==> config.mk <==
export PLATFORM = asap7
export DESIGN_NAME = rr_mux_n
export DESIGN_NICKNAME = d
export VERILOG_FILES = /design/src/rtl/rr_mux_n.sv
export SDC_FILE = /design/constraint.sdc
export NUM_CORES = 1
export LEC_CHECK = 0
export BUFFER_PORTS_ARGS = -buffer_cell BUFx2_ASAP7_75t_R
export CORE_MARGIN = 1
export CORE_UTILIZATION = 30
export CORNER = BC
export CTS_BUF_LIST = BUFx4_ASAP7_75t_R BUFx8_ASAP7_75t_R BUFx16f_ASAP7_75t_R
export DETAILED_ROUTE_END_ITERATION = 7
export MAX_ROUTING_LAYER = M5
export SLEW_MARGIN = 10
export SYNTH_ARGS = -nofsm -noshare
export SYNTH_HDL_FRONTEND = slang
export SYNTH_SLANG_ARGS = --single-unit
==> constraint.sdc <==
# times in ps, capacitances in fF
create_clock -name clk -period 265 [get_ports clk]
set_input_delay 0 -clock clk [delete_from_list [all_inputs] [get_ports clk]]
set_output_delay 0 -clock clk [all_outputs]
set_load 5 [all_outputs]
==> src/rtl/rr_mux_n.sv <==
// N:1 registered multiplexer with per-channel valid/ready, round-robin or fixed-channel grant.
// Optional packet locking (in_last port + lock FSM) is enabled by defining RR_MUX_PKT_LOCK_EN.
module rr_mux_n #(
  parameter int N     = 4,
  parameter int W     = 8,
  parameter int SEL_W = $clog2(N)
) (
  input  logic               clk,
  input  logic               rst,
  input  logic [N*W-1:0]     in_data,
  input  logic [N-1:0]       in_valid,
  output logic [N-1:0]       in_ready,
`ifdef RR_MUX_PKT_LOCK_EN
  input  logic [N-1:0]       in_last,
`endif
  input  logic               mode,
  input  logic [SEL_W-1:0]   sel,
  output logic [W-1:0]       out_data,
  output logic [SEL_W-1:0]   out_chan,
  output logic               out_valid,
  input  logic               out_ready
);

  logic [SEL_W-1:0] rr_ptr;
  logic [N-1:0]     eligible;
  logic             grant_vld;
  logic [SEL_W-1:0] grant_idx;
  logic             load_en;
  logic             accept;
  logic             locked;
  logic [SEL_W-1:0] lock_chan;

  assign load_en = !out_valid || out_ready;
  assign accept  = grant_vld && load_en && !rst;

`ifdef RR_MUX_PKT_LOCK_EN
  typedef enum logic {IDLE, LOCKED} lock_state_t;

  lock_state_t state, state_next;

  always_ff @(posedge clk or posedge rst) begin
    if (rst) begin
      state     <= IDLE;
      lock_chan <= '0;
    end else begin
      state <= state_next;
      if (accept && state == IDLE)
        lock_chan <= grant_idx;
    end
  end

  always_comb begin
    state_next = state;
    case (state)
      IDLE:    if (accept && !in_last[grant_idx]) state_next = LOCKED;
      LOCKED:  if (accept &&  in_last[grant_idx]) state_next = IDLE;
      default: state_next = IDLE;
    endcase
  end

  assign locked = (state == LOCKED);
`else
  assign locked    = 1'b0;
  assign lock_chan = '0;
`endif

  // NOTE: every variable written in an always_comb gets a default first, so no path can infer a latch.
  always_comb begin
    eligible = '0;
    for (int k = 0; k < N; k++) begin
      if (locked)
        eligible[k] = in_valid[k] && (lock_chan == SEL_W'(k));
      else
        eligible[k] = in_valid[k] && (!mode || sel == SEL_W'(k));
    end
  end

  // Scan starts at rr_ptr and wraps; in fixed mode at most one channel is eligible anyway.
  always_comb begin
    int j;
    grant_vld = 1'b0;
    grant_idx = '0;
    j         = 0;
    for (int i = 0; i < N; i++) begin
      j = int'(rr_ptr) + i;
      if (j >= N) j = j - N;
      if (!grant_vld && eligible[SEL_W'(j)]) begin
        grant_vld = 1'b1;
        grant_idx = SEL_W'(j);
      end
    end
  end

  always_comb begin
    in_ready = '0;
    for (int k = 0; k < N; k++)
      in_ready[k] = accept && (grant_idx == SEL_W'(k));
  end

  // While locked the granted channel is always lock_chan, so rewriting rr_ptr to
  // lock_chan+1 on every beat leaves it frozen at the value it takes on release.
  // NOTE: sequential state uses non-blocking assignments so all registers update from pre-edge values.
  always_ff @(posedge clk or posedge rst) begin
    if (rst) begin
      out_valid <= 1'b0;
      out_data  <= '0;
      out_chan  <= '0;
      rr_ptr    <= '0;
    end else if (load_en) begin
      if (grant_vld) begin
        out_valid <= 1'b1;
        out_data  <= in_data[grant_idx*W +: W];
        out_chan  <= grant_idx;
        rr_ptr    <= (grant_idx == SEL_W'(N-1)) ? '0 : grant_idx + SEL_W'(1);
      end else begin
        out_valid <= 1'b0;
      end
    end
  end

endmodule

==> flow_summary_export.csv <==
group,metric,value,unit
route,wl_per_cell,1.47,um
critical_path,worstReg2RegStart,"rr_ptr[0]",
placement,gp_congestion,0.561,
die,core_area,57.6,sq um
route,drt_iter0_markers,11,
clock_tree,root_buffer,"BUFx4",
yosys,yosys.area.top_type_share,0.280,
timing,slew_viol_final,0,
yosys,synth.distinct_cells,29,
min_path,hold_depth,4,
run_status,status,"complete, no violations",
timing,final.setup.tns,0,ps
yosys,synth_largest_area_cell,"DFFASRHQNx1",
die,rows,28,
global_route,top_usage_layer,"M2",
critical_path,reg2reg_depth,6,
yosys,synthTopCellsByArea,"DFFASRHQNx1 (28%), OA21x2 (9.9%), AND3x1 (9.5%)",
yosys,syn_area,17.6,sq um
cells_and_area,area_growth,43.3,%
min_path,whs_endpoint,"out_data[0]",
cells_and_area,num_antenna_cells,0,
power,p_leak,13.1,nW
min_path,hold_class,"in -> reg",
global_route,grt_usage,0.0755,
placement,place_inst,257,
critical_path,crit_arrival,240,ps
critical_path,start_kind,"register",
global_route,grtUsagem4,0.0122,
critical_path,cp_top_family,"simple AND/OR/NAND/NOR gates",
timing,setup_viol,0,
run,maxCapViolCount,0,
yosys,synthFlopType,"DFFASRHQNx1",
clock_tree,hold_buffers,23,
global_route,grt.overflow.total,0,
timing,hold_violations,0,
yosys,synth_seq_area_share,0.280,
yosys,ys_ff_latch,13,
route,first_pass_iters,2,
die,die_w,9.66,um
timing,hold_ws,2.55,ps
critical_path,cpMostUsedCell,"AND3x1",
clock_tree,cts_tree,"done",
global_route,grt_pass1_wl,684,um
yosys,yosys_warnings,1,
critical_path,cp_cell_sequence,"AND3x1, OAI21x1, NAND2x1, AND3x1, BUFx2",
critical_path,reg2reg_slack,34,ps
timing,period_share,0.906,
die,die_area,93.2,sq um
critical_path,cp_slowest_cell,"DFFASRHQNx1",
yosys,avgSynthCellArea,0.126,sq um
global_route,grt_max_degree,14,
route,ant_nets,0,
route,num_vias,1595,
cells_and_area,finalNetCount,271,
yosys,synthArstFlopShare,1.00,
die,initial_core_util,0.305,
cells_and_area,final_cells,284,
global_route,grt_pass1_vias,1600,
clock_tree,clkSinkCount,13,
timing,worst_pin_slew,82.4,ps
critical_path,worstSetupEndpointType,"output port",
critical_path,worst-setup-path-type,"reg -> out",
timing,fin_skew,0.983,ps
timing,rsz0062_at_grt,"no",
clock_tree,cts_repair_resize_count,0,
power,peakVddDrop,0.00300,V
clock_tree,path_clk_slew,13,ps
clock_tree,clockBufferDepth,2,
die,io_pins,57,
route,wirelength,418,um
clock_tree,postCtsSetupRepairBufs,0,
critical_path,required,265,ps
min_path,hp-start,"in_data[24]",
critical_path,path_buf_inv,1,
placement,dp_hpwl,333,um
die,die_h,9.66,um
global_route,grtUsagem3,0.105,
cells_and_area,n_fill_cell,306,
clock_tree,clk-insertion-delay-late,36,ps
cells_and_area,drive_gt1_frac,0.553,
timing,period_needed,240,ps
yosys,synthCells,139,
route,dr_wl_m3,185,um
clock_tree,h-tree-depth,1,
critical_path,r2r-end,"out_data[1]",
global_route,grt.m2_usage,0.135,
timing,slew_headroom,0.743,
placement,port-buffer-count,56,
route,drt-m2-wl,168,um
timing,fmax,4170,MHz
critical_path,cp_max_fo,11,
clock_tree,cts_buffers,3,
route,post-route-drc-count,0,
critical_path,cpPeakStageDelay,55,ps
power,power_density,17300,mW/mm^2
route,wl_m4,35,um
route,via_per_inst,5.62,
[synthesized netlist by cell type (3+ instances only)]
library cell   n
AND2x2         4
AO32x1         3
OA31x2         5
DFFASRHQNx1   13
INVx1         18
NAND2x1       12
AND3x1        19
OR3x1          5
AO31x2         5
BUFx3          3
OR4x1          3
OA21x2        17
AOI21x1        3
NOR2x1         3
OAI21x1        7
[cell families (layout without fill, tap and decap cells)]
family | count (synthesis) | count (layout) | synth area share
AND/OR/NAND/NOR | 51 | 51 | 0.265
AO/OA/AOI/OAI | 45 | 45 | 0.342
buffers and inverters | 28 | 105 | 0.102
flip-flops | 13 | 13 | 0.280
other | 1 | 13 | 0.00249
XOR/XNOR | 1 | 1 | 0.00912
[sequential cells by signal, indices dropped and copies added (netlist names)]
signal	count
out_valid	1
rr_ptr	2
out_chan	2
out_data	8
[cell type report]
type / instances / area [sq um] / share of cell area
clock buffers: 4 / 0.408 / 0.0162
inverters: 20 / 0.904 / 0.0359
multi-input cells: 97 / 10.8 / 0.429
flip-flops and latches: 13 / 4.93 / 0.196
well taps: 56 / 1.63 / 0.0648
tie cells: 13 / 0.569 / 0.0226
repair buffers: 81 / 5.93 / 0.236
[report_power, final]
| group | switching (W) | leakage (nW) | internal (W) | total (W) |
|---|---|---|---|---|
| sequential | 0.0000222 | 1.58 | 0.000102 | 0.000124 |
| combinational | 0.000131 | 11.2 | 0.000121 | 0.000252 |
| clock | 0.0000234 | 0.304 | 0.0000359 | 0.0000593 |
| total | 0.000177 | 13.1 | 0.000259 | 0.000435 |
[worst max-delay path by stage]
stage               cells after the start  slack [ps]      start          end
global route                            5          17  rr_ptr[0]  in_ready[2]
floorplan                               8          63  rr_ptr[1]  out_data[3]
finish                                  5          25  rr_ptr[0]  in_ready[2]
CTS                                     5          25  rr_ptr[0]  in_ready[2]
global placement                        5          54  rr_ptr[0]  out_data[1]
detailed placement                      5          50  rr_ptr[0]  out_data[6]
[cells in the final DEF (no fill, tap or decap), types with 2 or more instances in the layout]
cell type / Yosys / routed
AND4x2: 2 / 2
AOI21x1: 3 / 3
OA31x2: 5 / 5
OA21x2: 17 / 17
AND2x2: 4 / 4
INVx2: 2 / 2
NOR2x1: 3 / 3
AO21x2: 2 / 2
OAI21x1: 7 / 7
INVx1: 18 / 18
NAND2x1: 12 / 12
BUFx2: 2 / 79
TIEHIx1: 1 / 13
AND3x1: 19 / 19
DFFASRHQNx1: 13 / 13
OR4x1: 3 / 3
AO31x2: 5 / 5
OR3x1: 5 / 5
BUFx4: 1 / 4
BUFx3: 3 / 2
AO32x1: 3 / 3
AO21x1: 2 / 2
[metrics by stage]
stage               worst slack (ps)  utilization  cell area (sq um)  total power, W
floorplan                       63.0            -               18.1        0.000318
global placement                53.6        0.401               23.1        0.000356
detailed placement              50.5        0.401               23.1        0.000357
CTS                             25.4        0.438               25.2        0.000437
global route                    17.3        0.438               25.2        0.000450
finish                          24.9        0.438               25.2        0.000435
[worst register-to-register path, delay by kind of cell (launching register included)]
kind | cells | stage delay [ps]
flip-flops | 1 | 55
AO/OA/AOI/OAI | 1 | 24
buffers and inverters | 1 | 13
AND/OR/NAND/NOR | 4 | 126
[per-layer routing]
layer	vias up	share of wire
M7	-	0
M6	0	0
M5	0	0.069
M4	32	0.084
M3	99	0.44
M2	813	0.40
M1	651	-
Power figures use the tool's default switching activity.
